## config.mk

```make
export PLATFORM = ihp-sg13g2
export DESIGN_NAME = array_stream_arbiter
export DESIGN_NICKNAME = d
export VERILOG_FILES = /design/src/rtl/array_stream_arbiter_pkg.sv /design/src/rtl/array_stream_arbiter_fifo.sv /design/src/rtl/array_stream_arbiter.sv
export SDC_FILE = /design/constraint.sdc
export NUM_CORES = 1
export LEC_CHECK = 0
export ABC_AREA = 1
export BUFFER_PORTS_ARGS = -buffer_cell sg13g2_buf_4
export CAP_MARGIN = 20
export CORE_ASPECT_RATIO = 1.4
export CORE_MARGIN = 24
export CORE_UTILIZATION = 45
export DETAILED_ROUTE_END_ITERATION = 8
export GPL_TIMING_DRIVEN = 0
export HOLD_SLACK_MARGIN = 0.02
export PLACE_DENSITY = 0.81
export SYNTH_ARGS = -nofsm -noshare
export SYNTH_HDL_FRONTEND = slang
export SYNTH_HIERARCHICAL = 1
export SYNTH_SLANG_ARGS = --single-unit
```

## constraint.sdc

```tcl
create_clock -name clk -period 0.8 [get_ports clk]
set_input_delay 0.08 -clock clk [delete_from_list [all_inputs] [get_ports clk]]
set_output_delay 0.08 -clock clk [all_outputs]
set_load 0.02 [all_outputs]
```

## src/rtl/array_stream_arbiter_pkg.sv

```systemverilog
// rtl/array_stream_arbiter_pkg.sv - shared primitives for the array stream arbiter
// Purpose: arbitration pointer encoding and rd FIFO sizing shared by the top and its FIFO.
// Ports: none (package).
package array_stream_arbiter_pkg;

  // Side favoured when both a write and a read request are present.
  typedef enum logic {
    PRI_WRITE = 1'b0,
    PRI_READ  = 1'b1
  } pri_t;

  localparam int FIFO_DEPTH = 2;
  // Wide enough to hold 0..FIFO_DEPTH, and occupancy plus one in-flight read.
  localparam int FIFO_CNT_W = $clog2(FIFO_DEPTH + 2);

endpackage

```

## src/rtl/array_stream_arbiter_fifo.sv

```systemverilog
// rtl/array_stream_arbiter_fifo.sv - two-entry valid/ready stream FIFO for read data
// Purpose: buffers array read results until the consumer takes them.
// Ports:
//   clk, nrst                      clock, synchronous active-low reset
//   in_data/in_valid/in_ready      push side
//   out_data/out_valid/out_ready   pop side (out_data is the head entry)
//   count                          current occupancy, registered
module stream_fifo2
  import array_stream_arbiter_pkg::*;
#(
  parameter int DN = 32
) (
  input  logic                  clk,
  input  logic                  nrst,
  input  logic [DN-1:0]         in_data,
  input  logic                  in_valid,
  output logic                  in_ready,
  output logic [DN-1:0]         out_data,
  output logic                  out_valid,
  input  logic                  out_ready,
  output logic [FIFO_CNT_W-1:0] count
);

  logic [DN-1:0] mem [FIFO_DEPTH];
  // One-bit pointers wrap modulo 2 on their own.
  logic          wr_ptr;
  logic          rd_ptr;
  logic          push;
  logic          pop;

  // in_ready depends only on stored state, never on out_ready.
  assign in_ready  = (count != FIFO_CNT_W'(FIFO_DEPTH));
  assign out_valid = (count != '0);
  assign out_data  = mem[rd_ptr];
  assign push      = in_valid && in_ready;
  assign pop       = out_valid && out_ready;

  always_ff @(posedge clk) begin
    if (!nrst) begin
      wr_ptr <= 1'b0;
      rd_ptr <= 1'b0;
      count  <= '0;
    end else begin
      if (push) wr_ptr <= ~wr_ptr;
      if (pop)  rd_ptr <= ~rd_ptr;
      if (push && !pop)      count <= count + FIFO_CNT_W'(1);
      else if (pop && !push) count <= count - FIFO_CNT_W'(1);
    end
  end

  // Storage needs no reset; count gates visibility of stale entries.
  always_ff @(posedge clk) begin
    if (push) mem[wr_ptr] <= in_data;
  end

endmodule

```

## src/rtl/array_stream_arbiter.sv

```systemverilog
// rtl/array_stream_arbiter.sv - arbitrates read and write streams onto a single-port array
// Purpose: grants at most one array command per cycle, alternating priority between
//          writes and reads, and returns read data in order through a 2-entry FIFO.
// Ports:
//   clk, nrst                        clock, synchronous active-low reset
//   ra/ra_valid/ra_ready             read-address stream in
//   rd/rd_valid/rd_ready             read-data stream out
//   wa/wa_valid/wa_ready             write-address stream in
//   wd/wd_valid/wd_ready             write-data stream in (consumed with wa)
//   arr_addr/arr_we/arr_wdata        array command out
//   arr_rdata                        array read data, one cycle after a read command
module array_stream_arbiter
  import array_stream_arbiter_pkg::*;
#(
  parameter int AN = 9,
  parameter int DN = 32
) (
  input  logic          clk,
  input  logic          nrst,
  input  logic [AN-1:0] ra,
  input  logic          ra_valid,
  output logic          ra_ready,
  output logic [DN-1:0] rd,
  output logic          rd_valid,
  input  logic          rd_ready,
  input  logic [AN-1:0] wa,
  input  logic          wa_valid,
  output logic          wa_ready,
  input  logic [DN-1:0] wd,
  input  logic          wd_valid,
  output logic          wd_ready,
  output logic [AN-1:0] arr_addr,
  output logic          arr_we,
  output logic [DN-1:0] arr_wdata,
  input  logic [DN-1:0] arr_rdata
);

  pri_t                  pri;
  logic                  in_flight;
  logic [FIFO_CNT_W-1:0] occ;
  logic                  fifo_in_ready;
  logic                  fifo_out_valid;
  logic                  wreq;
  logic                  rreq;
  logic                  wgrant;
  logic                  rgrant;

  // Read credit uses registered occupancy only, so a pop in this cycle is not
  // counted and there is no combinational path from rd_ready to ra_ready.
  always_comb begin
    wreq   = wa_valid && wd_valid;
    rreq   = ra_valid && fifo_in_ready &&
             ((occ + FIFO_CNT_W'(in_flight)) < FIFO_CNT_W'(FIFO_DEPTH));
    wgrant = nrst && wreq && (!rreq || (pri == PRI_WRITE));
    rgrant = nrst && rreq && !wgrant;
  end

  assign wa_ready  = wgrant;
  assign wd_ready  = wgrant;
  assign ra_ready  = rgrant;
  assign arr_we    = wgrant;
  assign arr_addr  = wgrant ? wa : (rgrant ? ra : '0);
  assign arr_wdata = wgrant ? wd : '0;

  // Whichever side was served hands priority to the other; idle cycles hold it.
  always_ff @(posedge clk) begin
    if (!nrst) begin
      pri       <= PRI_WRITE;
      in_flight <= 1'b0;
    end else begin
      in_flight <= rgrant;
      if (wgrant)      pri <= PRI_READ;
      else if (rgrant) pri <= PRI_WRITE;
    end
  end

  stream_fifo2 #(
    .DN(DN)
  ) u_rd_fifo (
    .clk       (clk),
    .nrst      (nrst),
    .in_data   (arr_rdata),
    .in_valid  (in_flight),
    .in_ready  (fifo_in_ready),
    .out_data  (rd),
    .out_valid (fifo_out_valid),
    .out_ready (rd_ready),
    .count     (occ)
  );

  // Mask the head while reset is held so nothing stale is offered.
  assign rd_valid = nrst && fifo_out_valid;

endmodule

```

Yosys cells after proc, flatten, opt, wreduce, memory -nomap -nowiden --
Memory sizes are Yosys's and may differ from the RTL's. A register that Yosys moved wholly into a read port is not among the register bits. Index checks and enable logic that the tools add are counted. W data, S select, Z words.
Cells by class: reduce and logical (&&, ||, !) cells 20, $lt $le $gt $ge 1, equal/unequal tests 1, muxes and demuxes 11, bitwise operators 3, add/subtract/negate cells 3
Operator list (number):
- $mux W32 | 1
- $mux W9 | 2
- $logic_and A1 B1 Y1 | 12
- $mux W1 | 6
- $reduce_bool A2 Y1 | 3
- $logic_not A1 Y1 | 4
- $mux W2 | 2
- $not A1 Y1 | 3
- $add A2 B1 Y2 | 1
- $add A2 B1 Y2 const B | 1
- $lt A2 B2 Y1 const B | 1
- $ne A2 B2 Y1 const B | 1
- $sub A2 B1 Y2 const B | 1
- $logic_or A1 B1 Y1 | 1
Word-level totals: output and inout bits 78, input bits 88, register bits 6, RAM bits 64, word-level logic and storage cells 45, memories 1
Memories:
- u_rd_fifo.mem | depth 2, width 32, read ports 1, clocked after Yosys merged registers in 1, write ports 1, RTL line array_stream_arbiter_fifo.sv:24 | logic [DN-1:0] mem [FIFO_DEPTH];

Longest topological paths before layout --
depth in word-level cells 10, depth in mapped cells 10, gate-level depth less buffers 9

Hierarchy --
The synthesis kept the hierarchy.
Modules (own cells, without submodules):
- stream_fifo2 | seq. area each 3380.2 µm², cells each 310, instances 1, area each 5708.1 µm²
- array_stream_arbiter | seq. area each 98.0 µm², cells each 89, instances 1, area each 832.8 µm²

Least setup slack after synthesis --
No wires, ideal clock.
path type register to output, start register u_rd_fifo.count[0], end output port ra_ready, slack -0.139 ns, arrival 0.859 ns, stages on the path, launching flop included 10, data required time 0.720 ns, buffers on the path 1, path through dfrbpq_1 inv_4 nand2_2 nand2_1 inv_1 nand3_1 nand2_2 inv_2 buf_4 nor2b_1
Between the ends: word-level cells in the longest chain between the ends 8, elaborated cells between the ends (all ways) 11, classes of those cells 1 x add/sub; 1 x order compare; 1 x eq/ne; 8 x reduce/logical
RTL lines:
- from (decl) | RTL line array_stream_arbiter_fifo.sv:21 | output logic [FIFO_CNT_W-1:0] count
- from (signal assigned) | RTL line array_stream_arbiter_fifo.sv:46 | if (push && !pop) count <= count + FIFO_CNT_W'(1);
- from (signal assigned) | RTL line array_stream_arbiter_fifo.sv:47 | else if (pop && !push) count <= count - FIFO_CNT_W'(1);
- $ne A2 B2 Y1 | RTL line array_stream_arbiter_fifo.sv:32 | assign in_ready = (count != FIFO_CNT_W'(FIFO_DEPTH));
- via fifo_in_ready | RTL line array_stream_arbiter.sv:41 | logic fifo_in_ready;
- $logic_and A1 B1 Y1 (2 in series) | RTL line array_stream_arbiter.sv:52 | rreq = ra_valid && fifo_in_ready &&
- $logic_not A1 Y1 | RTL line array_stream_arbiter.sv:54 | wgrant = nrst && wreq && (!rreq || (pri == PRI_WRITE));
- $logic_or A1 B1 Y1 | RTL line array_stream_arbiter.sv:54
- $logic_and A1 B1 Y1 | RTL line array_stream_arbiter.sv:54
- via arr_we | RTL line array_stream_arbiter.sv:33 | output logic arr_we,
- $logic_not A1 Y1 | RTL line array_stream_arbiter.sv:55 | rgrant = nrst && rreq && !wgrant;
- $logic_and A1 B1 Y1 | RTL line array_stream_arbiter.sv:55
- to (decl) | RTL line array_stream_arbiter.sv:22 | output logic ra_ready,
The timed path passes the listed nets, and every way through them passes these cells.

Worst setup path in the final report --
start register u_rd_fifo.count[0], end output port arr_addr[7]
Between the ends: word-level cells in the longest chain between the ends 10, elaborated cells between the ends (all ways) 13, classes of those cells 1 x add/sub; 1 x order compare; 1 x eq/ne; 2 x mux; 8 x reduce/logical
RTL lines:
- $add A2 B1 Y2 or $ne A2 B2 Y1 (tied branches) | RTL line array_stream_arbiter.sv:53, array_stream_arbiter_fifo.sv:32
- $lt A2 B2 Y1 or $logic_and A1 B1 Y1 (tied branches) | RTL line array_stream_arbiter.sv:53, array_stream_arbiter.sv:52
- $logic_and A1 B1 Y1 (*) | RTL line array_stream_arbiter.sv:52
- $logic_not A1 Y1 | RTL line array_stream_arbiter.sv:54
- $logic_or A1 B1 Y1 | RTL line array_stream_arbiter.sv:54
- $logic_and A1 B1 Y1 | RTL line array_stream_arbiter.sv:54
- $logic_not A1 Y1 | RTL line array_stream_arbiter.sv:55
- $logic_and A1 B1 Y1 | RTL line array_stream_arbiter.sv:55
- $mux W9 | RTL line array_stream_arbiter.sv:62 | assign arr_addr = wgrant ? wa : (rgrant ? ra : '0);
- $mux W9 (*) | RTL line array_stream_arbiter.sv:62
- to (decl) | RTL line array_stream_arbiter.sv:32 | output logic [AN-1:0] arr_addr,
Mark *: on every way between the ends. The rest lies on a longest branch, timed or not.

==> key figures <==
Outcome
  • Status: finished with violations
  • Violated checks: fanout limit, setup timing

Final layout
  • Area grow syn2layout: 110%
  • Sequential Area: 3490 um2
  • Multi-input gate area: 2820 um2
  • Post-Layout Cell Count: 765
  • Share of layout cells above drive strength 1: 0.490
  • Layout net count: 840
  • Fill cell count: 162
  • Ant. Diodes: 0

GRT
  • Grt Metal4 use: 0.0105
  • Grt ovf: 0
  • GR Util Metal2: 0.326
  • First-pass GRT wire length: 37400 um
  • Initial antenna violation count: 0
  • Vias in the first global route: 4376
  • Pin count of the biggest net entering global routing: 17
  • Metal3 usage in global routing: 0.181
  • Tot GR Track Use: 0.125
  • Busiest layer in global routing: Metal2

Logic synthesis
  • Synth cell types: 19
  • Post-Syn Instances: 399
  • Area share of the leading cell type in the synthesized netlist: 0.532
  • Post-synth top area cell: dfrbpq_1
  • Seq/Total Area, Yosys: 0.532
  • Synth area leaders: dfrbpq_1 53%, nand2_1 11%, o21ai_1 9.2%
  • Ys Warns: 4
  • Mapped Area: 6540 um2
  • Syn avg cell area: 16.4 um2
  • FF+latch count, synth: 71

STA
  • Final Setup Violations: 149
  • Fin crit period: 1.53 ns
  • Max Slew Vio Count: 0
  • Final hold slack: 0.106 ns
  • Tcrit/Tclk final: 1.91
  • Setup ws final: -0.729 ns
  • Clk_skew: 0.00365 ns
  • Slew @ Worst Pin: 0.198 ns
  • Fmax: 654 MHz
  • RSZ-0062 raised after global routing: yes
  • Slew HR: 0.921
  • Hold Violations, Final: 0
  • Max-fanout violation count: 1
  • Setup TNS: -70.94 ns

Setup path
  • CP bufs+invs: 3
  • Crit. End Element: output port
  • WS Path Type: flop to output port
  • Most used cell, CP: nand2_2
  • Max incr delay on CP: 0.22 ns
  • Critical path fanouts, max: 8
  • Critical path's slowest cell: dfrbpq_2
  • Top delay family on crit path: simple AND/OR/NAND/NOR gates
  • CP startpoint kind: flop
  • CP cell instances: nand2_2 -> nand2b_1 -> nand2_2 -> nand3_1 -> nand2_2 -> buf_8 -> buf_16 -> nand3_1 -> nand2_2 -> buf_8
  • CP required: 0.72 ns
  • Worst Path Arrival: 1.45 ns

Pwr
  • Sequential power share: 0.440
  • Logic pwr share: 0.256
  • Power per Cell Area: 1100 nW/um2
  • Total Power Consumption: 0.0151 W
  • Sw frac: 0.253
  • Pleak: 270 nW
  • Cell Int Power: 0.0113 W
  • Peak VDD IR: 0.0157 V
  • Net Sw Power: 0.00383 W
  • Clock share of power: 0.303

Floorplanning
  • Die width: 150 um
  • Initial core utilization: 0.460
  • Core area: 14200 um2
  • Chip height: 191 um
  • Tap Count: 0
  • Full die area: 28600 um2
  • Top-Level Pins: 166
  • FP Rows: 37

Place
  • Setup WS pre-CTS: -0.701 ns
  • Hpwl dp: 15000 um
  • Port Buffers: 165
  • RD Place Congestion: 0.628
  • Dpl cells: 657

Routing
  • Drt drc: 0
  • Number of DRC markers in iteration 0: 750
  • Total Wirelength: 32800 um
  • Total number of vias: 4906
  • Vias per cell: 6.41
  • Post-route antenna net violation count: 0
  • Wire length per cell: 42.8 um
  • Drt pass-1 iters: 5

Clocking
  • CTS buffer count: 17
  • TritonCTS clock tree: done
  • Worst-Skew Late Latency: 0.30 ns
  • Reg clk slew, reported paths: 0.03 ns
  • Clock Tree Buf Depth: 2
  • Num Clock Sinks: 71
  • H-tree depth: 4
  • CTS root buffer: buf_8

Job
  • Max_cap viols: 0

Worst hold path
  • Hold crit path type: input port to flop
## power groups by stage
stage / registers [W] / clock network (W) / logic, W
after detailed placement: 0.00645 / 0 / 0.00254
after floorplan: 0.00636 / 0 / 0.00141
after CTS: 0.00645 / 0.00439 / 0.00312
final: 0.00667 / 0.00459 / 0.00388
after global placement: 0.00641 / 0 / 0.00243
after global routing: 0.00671 / 0.00473 / 0.00404
## layer usage
layer,vias to the layer above,share of wire,wire length [um]
Metal3,478,0.39,12800
Metal5,-,0.0025,83
Metal4,11,0.13,4300
Metal2,2434,0.47,15500
Metal1,1983,-,-
## Yosys cell counts, drive strengths merged
| master | number |
|---|---|
| tiehi | 2 |
| inv | 41 |
| a21oi | 3 |
| nand2b | 1 |
| dfrbpq | 71 |
| nand3 | 15 |
| nor2 | 4 |
| nor2b | 36 |
| o21ai | 66 |
| nand2 | 101 |
| mux2 | 32 |
| xnor2 | 1 |
| buf | 26 |
## final cells by class
class / count / share of cell area
clock inverter: 9 / 0.00356
buffer: 23 / 0.0592
inverter: 41 / 0.0177
sequential: 71 / 0.253
multi-input combinational: 259 / 0.205
timing repair buffer: 268 / 0.366
clock buffer: 23 / 0.0576
tie: 71 / 0.0375
## worst paths after layout
| path | cells past startpoint | slack (ns) | end | startpoint |
|---|---|---|---|---|
| hold / removal | 4 | 0.11 | u_rd_fifo/count[1] | rd_ready |
| setup reg to reg | 13 | -0.62 | u_rd_fifo/mem[0][22] | u_rd_fifo/count[0] |
| setup / recovery | 10 | -0.73 | arr_addr[7] | u_rd_fifo/count[0] |
| hold reg to reg | 2 | 0.31 | u_rd_fifo/mem[1][9] | u_rd_fifo/mem[1][9] |
## cells in the final DEF (no fill, tap or decap), types with 3 or more instances in the layout
| master | Yosys | routed |
|---|---|---|
| buf_8 | 4 | 44 |
| nand2_2 | 5 | 59 |
| nand2_1 | 96 | 42 |
| buf_2 | 9 | 12 |
| mux2_1 | 32 | 27 |
| o21ai_1 | 66 | 66 |
| buf_1 | 3 | 17 |
| dlygate4sd3_1 | 0 | 33 |
| inv_1 | 38 | 45 |
| mux2_2 | 0 | 5 |
| dfrbpq_2 | 0 | 4 |
| nand3_1 | 15 | 15 |
| inv_4 | 1 | 3 |
| buf_4 | 10 | 149 |
| nor2b_2 | 0 | 35 |
| buf_16 | 0 | 59 |
| tiehi | 2 | 71 |
| dfrbpq_1 | 71 | 67 |
## state kept, by name (all words and copies together) (netlist names), named ones only
name	count
u_rd_fifo/rd_ptr	1
u_rd_fifo/mem	64
pri	1
in_flight	1
u_rd_fifo/count	2
u_rd_fifo/wr_ptr	1
## worst reg2reg max path: stages (launching register included)
cell      delay, ns
dfrbpq_2       0.23
inv_4          0.04
nand2_2        0.05
buf_2          0.09
nand2_2        0.08
inv_4          0.05
buf_8          0.07
nand2_2        0.06
buf_8          0.10
buf_16         0.09
buf_8          0.08
buf_16         0.07
buf_16         0.07
o21ai_1        0.17
## what timing repair did
action / 4_1_cts / 5_1_grt
hold endpoints to repair: 70 / 0
hold buffers: 33 / 0
setup endpoints to repair: 145 / 149
gates resized for setup: 153 / 101
pin swaps: 20 / 29
setup buffers: 35 / 28
## cells by family after synthesis
| kind of cell | after synthesis | share of synthesized area |
|---|---|---|
| AOI/OAI and AO/OA | 69 | 0.0957 |
| other | 2 | 0.00222 |
| muxes | 32 | 0.0888 |
| DFF | 71 | 0.532 |
| and+or+nand+nor | 157 | 0.191 |
| xor gates and xnor gates | 1 | 0.00222 |
| buffers and inverters | 67 | 0.0879 |
## metrics by stage
step | utilization | cell area [um2]
floorplan | - | 7440
global placement | 0.691 | 9830
detailed placement | 0.703 | 10000
CTS | 0.904 | 12900
global route | 0.967 | 13800
finish | 0.967 | 13800
No activity file was read; power rests on OpenSTA's default activity.
